[src/rtl/mem_arbiter_clear_if.sv]
// Bus bundle for mem_arbiter_clear: two requester ports and one RAM port.
// slave = arbiter view, master = requesters plus RAM view.
interface mem_arbiter_clear_if #(
  parameter int WIDTH = 13
);
  logic             a_valid;
  logic             a_ready;
  logic             a_write;
  logic [3:0]       a_wmask;
  logic [31:0]      a_wdata;
  logic [WIDTH-1:0] a_addr;
  logic             a_rvalid;
  logic [31:0]      a_rdata;

  logic             b_valid;
  logic             b_ready;
  logic             b_write;
  logic [3:0]       b_wmask;
  logic [31:0]      b_wdata;
  logic [WIDTH-1:0] b_addr;
  logic             b_rvalid;
  logic [31:0]      b_rdata;

  logic             mem_valid;
  logic             mem_write;
  logic [3:0]       mem_wmask;
  logic [31:0]      mem_wdata;
  logic [WIDTH-1:0] mem_addr;
  logic [31:0]      mem_rdata;

  modport slave (
    input  a_valid, a_write, a_wmask, a_wdata, a_addr,
    output a_ready, a_rvalid, a_rdata,
    input  b_valid, b_write, b_wmask, b_wdata, b_addr,
    output b_ready, b_rvalid, b_rdata,
    output mem_valid, mem_write, mem_wmask, mem_wdata, mem_addr,
    input  mem_rdata
  );

  modport master (
    output a_valid, a_write, a_wmask, a_wdata, a_addr,
    input  a_ready, a_rvalid, a_rdata,
    output b_valid, b_write, b_wmask, b_wdata, b_addr,
    input  b_ready, b_rvalid, b_rdata,
    input  mem_valid, mem_write, mem_wmask, mem_wdata, mem_addr,
    output mem_rdata
  );
endinterface

[src/rtl/mem_arbiter_clear.sv]
// Two-requester arbiter for a single-ported 1-cycle RAM.
// Zero-fills the RAM after reset, then alternates grants under contention.
module mem_arbiter_clear #(
  parameter int WIDTH = 13,
  parameter bit CLEAR = 1'b1
) (
  input  logic clk,
  input  logic rst,
  output logic busy,
  mem_arbiter_clear_if.slave bus
);

  typedef enum logic {
    S_CLEAR,
    S_RUN
  } state_t;

  localparam logic [WIDTH-1:0] LAST = '1;
  localparam state_t RST_STATE = CLEAR ? S_CLEAR : S_RUN;

  state_t           r_state;
  state_t           w_state_nxt;
  logic [WIDTH-1:0] r_cnt;
  logic [WIDTH-1:0] w_cnt_nxt;
  logic             r_prio;
  logic             w_prio_nxt;
  logic             r_a_rvalid;
  logic             r_b_rvalid;
  logic             w_grant_a;
  logic             w_grant_b;

  // state, fill counter, priority and read-response flags
  always_ff @(posedge clk or posedge rst) begin
    if (rst) begin
      r_state    <= RST_STATE;
      r_cnt      <= '0;
      r_prio     <= 1'b0;
      r_a_rvalid <= 1'b0;
      r_b_rvalid <= 1'b0;
    end else begin
      r_state    <= w_state_nxt;
      r_cnt      <= w_cnt_nxt;
      r_prio     <= w_prio_nxt;
      r_a_rvalid <= w_grant_a & ~bus.a_write;
      r_b_rvalid <= w_grant_b & ~bus.b_write;
    end
  end

  // fill sequencing, grant selection and RAM port muxing
  always_comb begin
    w_state_nxt   = r_state;
    w_cnt_nxt     = r_cnt;
    w_prio_nxt    = r_prio;
    w_grant_a     = 1'b0;
    w_grant_b     = 1'b0;
    busy          = 1'b0;
    bus.mem_valid = 1'b0;
    bus.mem_write = 1'b0;
    bus.mem_wmask = 4'b0000;
    bus.mem_wdata = 32'h0;
    bus.mem_addr  = '0;
    unique case (r_state)
      S_CLEAR: begin
        busy          = 1'b1;
        bus.mem_valid = ~rst;
        bus.mem_write = 1'b1;
        bus.mem_wmask = 4'b1111;
        bus.mem_addr  = r_cnt;
        w_cnt_nxt     = r_cnt + 1'b1;
        if (r_cnt == LAST) begin
          w_state_nxt = S_RUN;
        end
      end
      S_RUN: begin
        w_grant_a = ~rst & bus.a_valid
                  & (~bus.b_valid | ~r_prio);
        w_grant_b = ~rst & bus.b_valid
                  & (~bus.a_valid | r_prio);
        if (w_grant_a) begin
          bus.mem_valid = 1'b1;
          bus.mem_write = bus.a_write;
          bus.mem_wmask = bus.a_wmask;
          bus.mem_wdata = bus.a_wdata;
          bus.mem_addr  = bus.a_addr;
          w_prio_nxt    = 1'b1;
        end else if (w_grant_b) begin
          bus.mem_valid = 1'b1;
          bus.mem_write = bus.b_write;
          bus.mem_wmask = bus.b_wmask;
          bus.mem_wdata = bus.b_wdata;
          bus.mem_addr  = bus.b_addr;
          w_prio_nxt    = 1'b0;
        end
      end
    endcase
  end

  assign bus.a_ready  = w_grant_a;
  assign bus.b_ready  = w_grant_b;
  assign bus.a_rvalid = r_a_rvalid;
  assign bus.b_rvalid = r_b_rvalid;
  assign bus.a_rdata  = bus.mem_rdata;
  assign bus.b_rdata  = bus.mem_rdata;

endmodule

[src/flat_wrapper.sv]
// flat-port wrapper written by rule: the top's interface ports become plain ports
module mem_arbiter_clear_flat 
#(
  parameter int WIDTH = 13,
  parameter bit CLEAR = 1'b1
)
  (clk, rst, busy, bus_a_valid, bus_a_write, bus_a_wmask, bus_a_wdata, bus_a_addr, bus_a_ready, bus_a_rvalid, bus_a_rdata, bus_b_valid, bus_b_write, bus_b_wmask, bus_b_wdata, bus_b_addr, bus_b_ready, bus_b_rvalid, bus_b_rdata, bus_mem_valid, bus_mem_write, bus_mem_wmask, bus_mem_wdata, bus_mem_addr, bus_mem_rdata);
  mem_arbiter_clear_if #(.WIDTH(WIDTH)) bus_i ();
  input  logic clk;
  input  logic rst;
  output logic busy;
  input wire logic [$bits(bus_i.a_valid)-1:0] bus_a_valid;
  input wire logic [$bits(bus_i.a_write)-1:0] bus_a_write;
  input wire logic [$bits(bus_i.a_wmask)-1:0] bus_a_wmask;
  input wire logic [$bits(bus_i.a_wdata)-1:0] bus_a_wdata;
  input wire logic [$bits(bus_i.a_addr)-1:0] bus_a_addr;
  output wire logic [$bits(bus_i.a_ready)-1:0] bus_a_ready;
  output wire logic [$bits(bus_i.a_rvalid)-1:0] bus_a_rvalid;
  output wire logic [$bits(bus_i.a_rdata)-1:0] bus_a_rdata;
  input wire logic [$bits(bus_i.b_valid)-1:0] bus_b_valid;
  input wire logic [$bits(bus_i.b_write)-1:0] bus_b_write;
  input wire logic [$bits(bus_i.b_wmask)-1:0] bus_b_wmask;
  input wire logic [$bits(bus_i.b_wdata)-1:0] bus_b_wdata;
  input wire logic [$bits(bus_i.b_addr)-1:0] bus_b_addr;
  output wire logic [$bits(bus_i.b_ready)-1:0] bus_b_ready;
  output wire logic [$bits(bus_i.b_rvalid)-1:0] bus_b_rvalid;
  output wire logic [$bits(bus_i.b_rdata)-1:0] bus_b_rdata;
  output wire logic [$bits(bus_i.mem_valid)-1:0] bus_mem_valid;
  output wire logic [$bits(bus_i.mem_write)-1:0] bus_mem_write;
  output wire logic [$bits(bus_i.mem_wmask)-1:0] bus_mem_wmask;
  output wire logic [$bits(bus_i.mem_wdata)-1:0] bus_mem_wdata;
  output wire logic [$bits(bus_i.mem_addr)-1:0] bus_mem_addr;
  input wire logic [$bits(bus_i.mem_rdata)-1:0] bus_mem_rdata;
  assign bus_i.a_valid = bus_a_valid;
  assign bus_i.a_write = bus_a_write;
  assign bus_i.a_wmask = bus_a_wmask;
  assign bus_i.a_wdata = bus_a_wdata;
  assign bus_i.a_addr = bus_a_addr;
  assign bus_a_ready = bus_i.a_ready;
  assign bus_a_rvalid = bus_i.a_rvalid;
  assign bus_a_rdata = bus_i.a_rdata;
  assign bus_i.b_valid = bus_b_valid;
  assign bus_i.b_write = bus_b_write;
  assign bus_i.b_wmask = bus_b_wmask;
  assign bus_i.b_wdata = bus_b_wdata;
  assign bus_i.b_addr = bus_b_addr;
  assign bus_b_ready = bus_i.b_ready;
  assign bus_b_rvalid = bus_i.b_rvalid;
  assign bus_b_rdata = bus_i.b_rdata;
  assign bus_mem_valid = bus_i.mem_valid;
  assign bus_mem_write = bus_i.mem_write;
  assign bus_mem_wmask = bus_i.mem_wmask;
  assign bus_mem_wdata = bus_i.mem_wdata;
  assign bus_mem_addr = bus_i.mem_addr;
  assign bus_i.mem_rdata = bus_mem_rdata;
  mem_arbiter_clear #(.WIDTH(WIDTH), .CLEAR(CLEAR)) u_core (.clk(clk), .rst(rst), .busy(busy), .bus(bus_i));
endmodule
[config.mk]
export PLATFORM = ihp-sg13g2
export DESIGN_NAME = mem_arbiter_clear_flat
export DESIGN_NICKNAME = d
export VERILOG_FILES = /design/src/rtl/mem_arbiter_clear_if.sv /design/src/rtl/mem_arbiter_clear.sv /design/src/flat_wrapper.sv
export SDC_FILE = /design/constraint.sdc
export NUM_CORES = 1
export LEC_CHECK = 0
export ABC_CLOCK_PERIOD_IN_PS = 900
export BUFFER_PORTS_ARGS = -buffer_cell sg13g2_buf_2
export CAP_MARGIN = 20
export CORE_MARGIN = 25
export CORE_UTILIZATION = 31
export CTS_CLUSTER_SIZE = 6
export DETAILED_ROUTE_END_ITERATION = 12
export PLACE_DENSITY = 0.78
export SLEW_MARGIN = 40
export SYNTH_ARGS = -nofsm -noshare
export SYNTH_HDL_FRONTEND = slang
export SYNTH_SLANG_ARGS = --single-unit
[constraint.sdc]
create_clock -name clk -period 0.9 [get_ports clk]
set_input_delay 0.09 -clock clk [delete_from_list [all_inputs] [get_ports clk]]
set_output_delay 0.09 -clock clk [all_outputs]
set_load 0.03 [all_outputs]
Word-level counts from Yosys, hierarchy flattened
Index checks and enable logic that the tools add are counted.
{ "word_totals": {"reg_bits": 17, "input_bits": 136, "output_inout_bits": 120, "wordCells": 46} }
{ "op_classes": {"n_addsub": 1, "eq_ne": 1, "mux": 22, "bitwise": 15, "reduce_logical": 2} }
{ "ops": {"columns": ["cell", "n"], "rows": [
  ["$mux W32", 3],
  ["$mux W13", 2],
  ["$pmux W13 S2", 1],
  ["$add A13 B1 Y13 const B", 1],
  ["$eq A13 B13 Y1 const B", 1],
  ["$mux W1", 11],
  ["$mux W4", 2],
  ["$pmux W4 S2", 1],
  ["$not A1 Y1", 7],
  ["$and A1 B1 Y1", 6],
  ["$pmux W1 S2", 2],
  ["$or A1 B1 Y1", 2],
  ["$reduce_and A2 Y1", 1],
  ["$reduce_bool A2 Y1", 1]
]} }

Logic depth before layout (Yosys ltp)
Gate-level depths: netlist (run 1).
{ "depth": {"word_depth": 6, "depth_mapped": 6} }

Worst setup path after synthesis (run 1)
No wires, ideal clock.
{ "synth_timing": {"path_kind": "flip-flop to output port", "from": "register u_core.r_state", "to": "output bus_mem_addr[6]", "t_arrival_ps": 898, "t_required_ps": 810, "setup_slack_ps": -88, "stages_incl_launch_ff": 6, "cell_sequence": "dfrbpq_1 -> nand2b_1 -> nor3_2 -> buf_8 -> a22oi_1 -> o21ai_1"} }
{ "synth_between": {"elab_chain_cells": 2} }
{ "synth_rtl": {"columns": ["element", "line", "rtl"], "rows": [
  ["from (decl)", "mem_arbiter_clear.sv:21", "state_t r_state;"],
  ["from (signal assigned)", "mem_arbiter_clear.sv:41", "r_state <= w_state_nxt;"],
  ["$not A1 Y1", "mem_arbiter_clear.sv:62", "unique case (r_state)"],
  ["$pmux W13 S2 *", "mem_arbiter_clear.sv:62", null],
  ["to (decl)", "flat_wrapper.sv:32", "output wire logic [$bits(bus_i.mem_addr)-1:0] bus_mem_addr;"]
]} }
Every way passes the cells marked *; elsewhere a longest branch is shown, timed or not.

Worst setup path after layout (run 1)
{ "layout_timing": {"from": "register u_core.r_state", "to": "output bus_mem_addr[0]"} }
The elaborated chain is that of the path after synthesis.

==> results of run 1 <==
worst max-delay path, cell delays in order, from the launching register on:
cell	delay, ns
dfrbpq_2	0.19
nand2b_1	0.08
buf_2	0.10
nor3_2	0.13
buf_8	0.13
buf_16	0.07
a22oi_1	0.10
nand2_2	0.06
buf_8	0.08
per-layer routing:
| metal | wire (um) | global-route usage |
|---|---|---|
| Metal2 | 7130 | 0.191 |
| Metal3 | 5400 | 0.111 |
| Metal4 | 450 | 0.00210 |
| Metal5 | 0 | 0 |
worst min-delay path by stage:
stage	start	endpoint	slack [ns]	depth (start not counted)
6_report	bus_a_write	u_core.bus.a_rvalid	0.02	2
5_1_grt	bus_a_write	u_core.bus.a_rvalid	0.009	2
4_1_cts	bus_a_write	u_core.bus.a_rvalid	0.02	2
3_5_place_dp	bus_mem_rdata[28]	bus_b_rdata[28]	0.18	0
3_3_place_gp	bus_mem_rdata[28]	bus_b_rdata[28]	0.18	0
2_1_floorplan	bus_a_write	u_core.bus.a_rvalid	0.14	1
sequential cells by signal (all words and copies together), names as in the netlist:
| signal | flops |
|---|---|
| u_core.bus.a_rvalid | 1 |
| u_core.r_state | 1 |
| u_core.bus.b_rvalid | 1 |
| u_core.r_prio | 1 |
| u_core.r_cnt | 13 |
logic make-up (layout without fill, tap and decap cells):
logic type | Yosys count | count (layout)
buffers and inverters | 114 | 264
xor gates and xnor gates | 13 | 13
and+or+nand+nor | 79 | 79
DFF | 17 | 17
AOI/OAI and AO/OA | 43 | 43
layout make-up:
cell class                 instances  area [um^2]
fill                             449         3470
inverter                          37          272
sequential                        17          836
multi-input combinational        135         1440
clock inverter                     3         16.3
clock buffer                       5         72.6
timing repair buffer             219         3150
cell usage in the layout, fill, tap and decap left out, types with 12 or more instances in the layout:
| cell type | count |
|---|---|
| a22oi_1 | 40 |
| nand3_1 | 27 |
| inv_2 | 32 |
| dfrbpq_1 | 15 |
| buf_16 | 12 |
| nand2_2 | 16 |
| buf_8 | 53 |
| buf_1 | 25 |
| buf_2 | 129 |
| nand2_1 | 15 |
timing repair:
action,CTS,global route
pin swaps,31,32
setup endpoints to repair,63,70
hold buffers,0,0
setup buffers,6,6
resized for setup,118,30
power by group through the flow:
stage / logic (W) / registers (W) / clock network, W
after floorplan: 0.000222 / 0.00101 / 0
after global placement: 0.000191 / 0.00101 / 0
after detailed placement: 0.000196 / 0.00101 / 0
after CTS: 0.000205 / 0.00100 / 0.000403
after global routing: 0.000231 / 0.00100 / 0.000442
final: 0.000215 / 0.00100 / 0.000396
metrics by stage:
step	power (W)	TNS [ns]	hold slack, ns	cell area, um^2	instances
2_1_floorplan	0.00124	-0.203	0.143	3080	266
3_3_place_gp	0.00121	-2.98	0.180	4430	397
3_5_place_dp	0.00121	-3.88	0.180	4430	397
4_1_cts	0.00161	-14.16	0.0167	5480	411
5_1_grt	0.00167	-19.83	0.00862	5790	416
6_report	0.00161	-15.69	0.0219	5790	416
==> run_results.csv, run 1 <==
group,metric,value,unit
status,status,"finished, violations left",
status,violations,"negative setup slack",
timing,rsz0062_at_grt,"yes",
yosys,synth.most_common_cell,"buf_1",
clock_network,cts.sink_count,17,
layout,drive_gt1_frac,0.632,
yosys,synth_nets,402,
global_routing,grt_use_total,0.0736,
detailed_routing,first_pass_iters,4,
floorplan,die_h,148,um
worst_setup_path,crit_arrival,1.13,ns
yosys,synth-simple-area-share,0.228,
power_and_ir_drop,p_sw_frac,0.163,
worst_setup_path,rr_worst_depth,9,
clock_network,cts-root-buf,"buf_4",
global_routing,grt_max_degree,9,
place,portBuffers,159,
worst_setup_path,endpoint,"bus_mem_addr[0]",
worst_setup_path,rrSetupSlack,-0.29,ns
timing,max_freq,0.821,GHz
yosys,syn_inst,266,
worst_setup_path,crit_type,"flip-flop to output pin",
clock_network,clkSlewWorstSetupHoldPaths,0.04,ns
global_routing,grt_pass1_vias,2280,
yosys,ys_seq_elements,17,
floorplan,die_w,148,um
floorplan,std_cell_rows,25,
detailed_routing,drc,0,
floorplan,dieArea,0.0220,mm^2
timing,drv_fanout,0,
yosys,synth_comb_area_leader,"buffers and inverters",
timing,setup-violations-final,67,
detailed_routing,ant_nets,0,
clock_network,htreeDepth,2,
power_and_ir_drop,power_frac_seq,0.621,
timing,post-route-period-util,1.35,
worst_setup_path,path_max_fanout,8,
yosys,synth-compound-area-share,0.154,
floorplan,initial_core_util,0.325,
clock_network,numCtsBuffers,5,
timing,slew_headroom,0.937,
layout,nets,551,
job,cap_violations,0,
global_routing,grt.overflow.total,0,
detailed_routing,routed_wl,13000,um
yosys,synth_top_area_cell,"dfrbpq_1",
power_and_ir_drop,power_frac_comb,0.133,
yosys,synth_mux_area_frac,0,
timing,fin_skew,0.00405,ns
layout,area_delta_synth_final,92.6,%
place,post-place-ws,-0.116,ns
timing,tightest_slew,0.157,ns
worst_setup_path,startpoint,"u_core.r_state",
layout,antenna_cells,0,
floorplan,core,0.00925,mm^2
power_and_ir_drop,irDropWorstVdd,4860,uV
floorplan,ios,256,
clock_network,cts_tree,"done",
yosys,synth_common_cells,"68 x buf_1, 40 x a22oi_1, 37 x inv_1",
yosys,netlist_area,0.00300,mm^2
yosys,ys_seq_area_frac,0.277,
yosys,yosys.area_share.xor_xnor,0.0628,
min_path,min_path_type,"primary input to flip-flop",
power_and_ir_drop,p_leak,299,nW
place,gp_congestion,0.645,
worst_setup_path,worstReg2RegEnd,"u_core.r_cnt[11]",
worst_setup_path,end_kind,"output pin",
timing,maxSlewViolCount,0,
power_and_ir_drop,internal-power,0.00135,W
yosys,yosysUniqueCellTypes,23,
place,post-dp-hpwl,10100,um
timing,fin_crit,1.22,ns
worst_setup_path,critPathRequiredTime,0.81,ns
detailed_routing,vias,2248,
yosys,synth_ff_type,"dfrbpq_1",
power_and_ir_drop,power.clock.fraction,0.246,
detailed_routing,viasPerCell,5.40,
layout,fin_util,0.625,
detailed_routing,routedWlPerCell,31.2,um
timing,hold_viol,0,
global_routing,antenna_found_initial,0,
clock_network,cts.path.max_buffers,2,
yosys,ys_warn_count,1,
detailed_routing,drtIter0Drc,150,
timing,worst_slack,-0.318,ns
yosys,synth_area_leaders,"dfrbpq_1 28%, buf_1 16%, a22oi_1 14%",
yosys,yosysTopAreaCellShare,0.277,
power_and_ir_drop,switching_power,0.000263,W
clock_network,clock_latency,0.18,ns
yosys,avgSynthCellArea,11.3,um^2
worst_setup_path,r2r_start,"u_core.r_state",
power_and_ir_drop,power_density,279,mW/mm^2
global_routing,grt_pass1_wl,17500,um
worst_setup_path,worstSetupStartpointType,"flip-flop",
floorplan,tapCellCount,0,
Note: power is estimated with default switching activity, not from simulation.
==> inputs of run 2 (changes only) <==
--- a/config.mk
+++ b/config.mk
@@ -12,7 +12,7 @@
 export CORE_UTILIZATION = 31
 export CTS_CLUSTER_SIZE = 6
 export DETAILED_ROUTE_END_ITERATION = 12
-export PLACE_DENSITY = 0.78
+export PLACE_DENSITY = 0.79
 export SLEW_MARGIN = 40
 export SYNTH_ARGS = -nofsm -noshare
 export SYNTH_HDL_FRONTEND = slang
==> run_results.csv, run 2 (synthesis results as in run 1) <==
group,metric,value,unit
status,status,"finished, violations left",
status,violations,"negative setup slack",
global_routing,grt.overflow.total,0,
clock_network,cts_tree,"done",
clock_network,cts.sink_count,17,
floorplan,initial_core_util,0.325,
layout,final_common_cell,"buf_2",
layout,fin_util,0.621,
layout,drive_gt1_frac,0.639,
detailed_routing,routed_wl,12800,um
layout,seqCellArea,836,um^2
floorplan,tapCellCount,0,
timing,post-route-period-util,1.35,
power_and_ir_drop,irDropWorstVdd,2770,uV
timing,rsz0062_at_grt,"yes",
clock_network,htreeDepth,2,
layout,post_layout_nonfiller_instances,421,
worst_setup_path,crit_arrival,1.12,ns
floorplan,dieArea,0.0220,mm^2
global_routing,antenna_found_initial,0,
worst_setup_path,path_max_fanout,6,
detailed_routing,viasPerCell,5.23,
timing,tightest_slew,0.184,ns
layout,multiInputGateArea,0.00145,mm^2
layout,largest_reg_flops,13,
floorplan,ios,256,
clock_network,numCtsBuffers,5,
clock_network,cts-root-buf,"buf_4",
timing,hold_viol,0,
worst_setup_path,end_kind,"output pin",
detailed_routing,ant_nets,0,
timing,max_freq,0.825,GHz
place,post-place-ws,-0.142,ns
place,portBuffers,159,
clock_network,clkSlewWorstSetupHoldPaths,0.04,ns
layout,layout_common_cells,"129 x buf_2, 59 x buf_8, 40 x a22oi_1",
detailed_routing,drc,0,
place,post-dp-hpwl,10300,um
global_routing,grt_use_total,0.0696,
global_routing,grt_pass1_vias,2191,
detailed_routing,routedWlPerCell,30.3,um
timing,fin_skew,0.00398,ns
place,gp_congestion,0.635,
min_path,min_path_type,"primary input to flip-flop",
clock_network,clock_latency,0.19,ns
worst_setup_path,crit_type,"flip-flop to output pin",
floorplan,std_cell_rows,25,
worst_setup_path,worstSetupStartpointType,"flip-flop",
timing,setup-violations-final,63,
detailed_routing,first_pass_iters,4,
timing,fin_crit,1.21,ns
layout,area_delta_synth_final,91.3,%
power_and_ir_drop,total_power,0.00163,W
timing,slew_headroom,0.927,
power_and_ir_drop,p_leak,295,nW
timing,worst_slack,-0.312,ns
power_and_ir_drop,power_density,284,mW/mm^2
detailed_routing,vias,2202,
timing,finalSetupTns,-13.42,ns
job,cap_violations,0,
detailed_routing,drtIter0Drc,120,
layout,top_register,"u_core.r_cnt",
worst_setup_path,critPathRequiredTime,0.81,ns
floorplan,die_h,148,um
layout,antenna_cells,0,
layout,n_fill_cell,474,
global_routing,grt_pass1_wl,16600,um
global_routing,grt_max_degree,9,
timing,drv_fanout,0,
place,dp_cells,399,
floorplan,die_w,148,um
clock_network,cts.path.max_buffers,2,
floorplan,core,0.00925,mm^2
timing,maxSlewViolCount,0,
layout,nets,556,
clock_network,hold_buffers,0,
-- run 2: cell count changes in the layout (fill, tap and decap cells not counted) --
cell | before | now
buf_1 | 25 | 26
buf_16 | 12 | 7
buf_4 | 5 | 8
buf_8 | 53 | 59
inv_4 | 0 | 1
inv_8 | 1 | 0
nand2_1 | 15 | 13
nand2_2 | 16 | 18
nor2b_1 | 2 | 1
nor2b_2 | 1 | 2
nor3_1 | 0 | 1
nor3_2 | 5 | 4
-- run 2: power by group --
group	switching [W]	internal, W	total [W]
registers	0	0.00100	0.00100
clock network	0.000188	0.000214	0.000402
logic	0.0000801	0.000146	0.000227
-- run 2: final cells by class --
class	instances	share of cell area
timing repair buffer	224	0.541
clock buffer	5	0.0126
sequential	17	0.146
clock inverter	3	0.00284
inverter	37	0.0461
multi-input combinational	135	0.252
-- run 2: final timing paths --
check	start	endpoint	slack [ns]	cells after the start
max reg2reg	u_core.r_state	u_core.r_cnt[12]	-0.24	8
min	bus_a_write	u_core.bus.a_rvalid	0.02	2
min in group asynchronous	rst	u_core.r_prio	0.40	3
max	u_core.r_prio	bus_mem_wdata[5]	-0.31	8
min reg2reg	u_core.r_cnt[12]	u_core.r_cnt[12]	0.30	1
max in group asynchronous	rst	u_core.r_cnt[9]	0.38	4
-- run 2: what timing repair did --
action | 4_1_cts | 5_1_grt
pin swaps | 17 | 36
setup buffers | 7 | 9
setup endpoints to repair | 65 | 70
resized for setup | 66 | 97
-- run 2: stage by stage --
stage / hold slack (ns) / cell area [um^2]
after CTS: 0.0175 / 4960
after floorplan: 0.143 / 3080
after detailed placement: 0.180 / 4410
after global routing: 0.0140 / 5750
final: 0.0193 / 5750
after global placement: 0.180 / 4410
-- run 2: critical path, cell delays in order (launching register included) --
cell,delay [ns]
dfrbpq_2,0.20
and2_2,0.10
nor3_2,0.11
buf_2,0.11
buf_8,0.08
buf_1,0.09
a22oi_1,0.12
inv_2,0.05
buf_8,0.08
-- run 2: metal layers --
layer / vias to the layer above / GRT usage / wire length, um
Metal4: 0 / 0.00294 / 249
Metal5: - / 0 / 0
Metal2: 1008 / 0.167 / 6740
Metal3: 60 / 0.114 / 5780
Metal1: 1134 / - / -
==> inputs of run 3 (changes only) <==
--- a/config.mk
+++ b/config.mk
@@ -13,6 +13,7 @@
 export CTS_CLUSTER_SIZE = 6
 export DETAILED_ROUTE_END_ITERATION = 12
 export PLACE_DENSITY = 0.79
+export SETUP_SLACK_MARGIN = 0.2
 export SLEW_MARGIN = 40
 export SYNTH_ARGS = -nofsm -noshare
 export SYNTH_HDL_FRONTEND = slang
==> run_results.csv, run 3 (synthesis results as in run 1) <==
group,metric,value,unit
min_path,min_path_cells,2,
timing,setup-violations-final,66,
clock_network,cts.sink_count,17,
worst_setup_path,path_max_fanout,3,
clock_network,cts_tree,"done",
floorplan,std_cell_rows,25,
layout,seqCellArea,851,um^2
power_and_ir_drop,p_sw_frac,0.182,
worst_setup_path,cp_slowest_cell,"dfrbpq_2",
layout,largest_reg_flops,13,
place,dp_cells,397,
power_and_ir_drop,power.clock.fraction,0.257,
worst_setup_path,crit_arrival,1.18,ns
layout,n_fill_cell,406,
detailed_routing,ant_nets,0,
worst_setup_path,cp_top_family,"simple AND/OR/NAND/NOR gates",
worst_setup_path,rr_worst_depth,8,
worst_setup_path,r2r_start,"u_core.r_state",
detailed_routing,drc,0,
timing,tightest_slew,0.177,ns
layout,nets,565,
worst_setup_path,end_kind,"output pin",
min_path,whs_endpoint,"u_core.bus.b_rvalid",
layout,drive_gt1_frac,0.681,
floorplan,core,0.00925,mm^2
detailed_routing,wl_metal3,6650,um
worst_setup_path,path_cells,"and2_2 > buf_2 > nor3_2 > buf_2 > nand3_1 > nand3_1 > buf_4",
layout,area_delta_synth_final,101,%
power_and_ir_drop,power_density,275,mW/mm^2
status,violations,"negative setup slack",
detailed_routing,first_pass_iters,4,
floorplan,die_h,148,um
clock_network,clkSlewWorstSetupHoldPaths,0.05,ns
detailed_routing,routed.top_layer,"Metal4",
detailed_routing,drtIter0Drc,238,
timing,rsz0062_at_grt,"yes",
power_and_ir_drop,p_leak,295,nW
layout,multiInputGateArea,0.00148,mm^2
worst_setup_path,slowest_delay,0.21,ns
layout,post_layout_nonfiller_instances,430,
clock_network,cts-root-buf,"buf_4",
global_routing,grt_use_total,0.0803,
place,gp_congestion,0.649,
clock_network,cts.path.max_buffers,2,
global_routing,grt_max_degree,9,
timing,drv_fanout,0,
floorplan,initial_core_util,0.325,
timing,worst_slack,-0.369,ns
global_routing,antenna_found_initial,0,
timing,hold_viol,0,
min_path,hold_path_startpoint,"bus_b_write",
global_routing,grt.overflow.total,0,
floorplan,die_w,148,um
power_and_ir_drop,switching_power,0.000302,W
detailed_routing,viasPerCell,5.74,
clock_network,clock_latency,0.20,ns
detailed_routing,wl_metal2,6980,um
layout,top_register,"u_core.r_cnt",
job,cap_violations,0,
timing,fin_crit,1.27,ns
worst_setup_path,worstReg2RegEnd,"u_core.r_cnt[12]",
timing,max_freq,0.788,GHz
layout,final_common_cell,"buf_2",
place,portBuffers,159,
clock_network,numCtsBuffers,5,
global_routing,grt_pass1_vias,2429,
worst_setup_path,rrSetupSlack,-0.28,ns
place,post-dp-hpwl,10500,um
power_and_ir_drop,irDropWorstVdd,7460,uV
floorplan,tapCellCount,0,
power_and_ir_drop,power_frac_seq,0.605,
timing,slew_headroom,0.930,
status,status,"finished, violations left",
layout,layout_common_cells,"130 x buf_2, 58 x buf_8, 40 x a22oi_1",
detailed_routing,vias,2467,
clock_network,htreeDepth,2,
timing,post-route-period-util,1.41,
min_path,min_path_type,"primary input to flip-flop",
worst_setup_path,crit_buf_inv,3,
timing,fin_skew,0.0115,ns
timing,finalSetupTns,-19.17,ns
worst_setup_path,critPathRequiredTime,0.81,ns
layout,fin_util,0.653,
detailed_routing,wl_metal4,927,um
detailed_routing,routedWlPerCell,33.8,um
timing,maxSlewViolCount,0,
floorplan,ios,256,
worst_setup_path,worstSetupStartpointType,"flip-flop",
global_routing,grt_pass1_wl,18900,um
floorplan,dieArea,0.0220,mm^2
power_and_ir_drop,internal-power,0.00136,W
detailed_routing,routed_wl,14600,um
layout,antenna_cells,0,
power_and_ir_drop,power_frac_comb,0.138,
worst_setup_path,crit_type,"flip-flop to output pin",
==> run 3: cell count changes in the layout (fill, tap and decap cells not counted), moves of 4 or more <==
cell      change
buf_16        +4
buf_4         +4
dfrbpq_2      +8
nand2_1       -4
dfrbpq_1      -8
nand2_2       +4
==> run 3: worst max path at each step <==
stage,from,cells after the start,slack [ns],endpoint
finish,u_core.r_prio,7,-0.37,bus_mem_addr[1]
global route,u_core.r_prio,7,-0.43,bus_mem_addr[1]
CTS,u_core.r_state,8,-0.32,bus_mem_addr[0]
detailed placement,u_core.r_state,8,-0.29,bus_mem_wdata[19]
global placement,u_core.r_state,7,-0.14,bus_mem_addr[4]
floorplan,u_core.r_state,5,-0.05,bus_mem_addr[6]
==> run 3: layout make-up <==
type | instances | area share
flip-flops and latches | 17 | 0.141
inverters | 37 | 0.0451
repair buffers | 233 | 0.554
clock buffers | 5 | 0.0120
multi-input cells | 135 | 0.245
clock inverters | 3 | 0.00270
==> run 3: stage by stage <==
step                      power (W)  hold slack, ns  instance area [um^2]  setup WS, ns
final                       0.00166          0.0158                  6040        -0.369
after global routing        0.00171          0.0103                  6040        -0.425
after CTS                   0.00165         0.00561                  5600        -0.318
after detailed placement    0.00122           0.180                  4450        -0.286
after global placement      0.00122           0.180                  4440        -0.135
after floorplan             0.00124           0.143                  3180       -0.0520
==> run 3: per-layer routing <==
layer	track usage	up-vias
Metal5	0	-
Metal4	0.00524	0
Metal3	0.132	135
Metal2	0.191	1178
Metal1	-	1154
==> run 3: power by group through the flow <==
stage / Clock, W / Combinational (W) / Sequential, W
after global placement: 0 / 0.000202 / 0.00102
after global routing: 0.000459 / 0.000244 / 0.00101
after detailed placement: 0 / 0.000207 / 0.00102
final: 0.000427 / 0.000230 / 0.00101
after floorplan: 0 / 0.000225 / 0.00102
after CTS: 0.000426 / 0.000216 / 0.00100
==> run 3: what timing repair did <==
item,CTS,global route
pin swaps,42,29
hold buffers,0,0
setup buffers,17,8
endpoints found under the setup margin,70,71
gates resized for setup,140,41
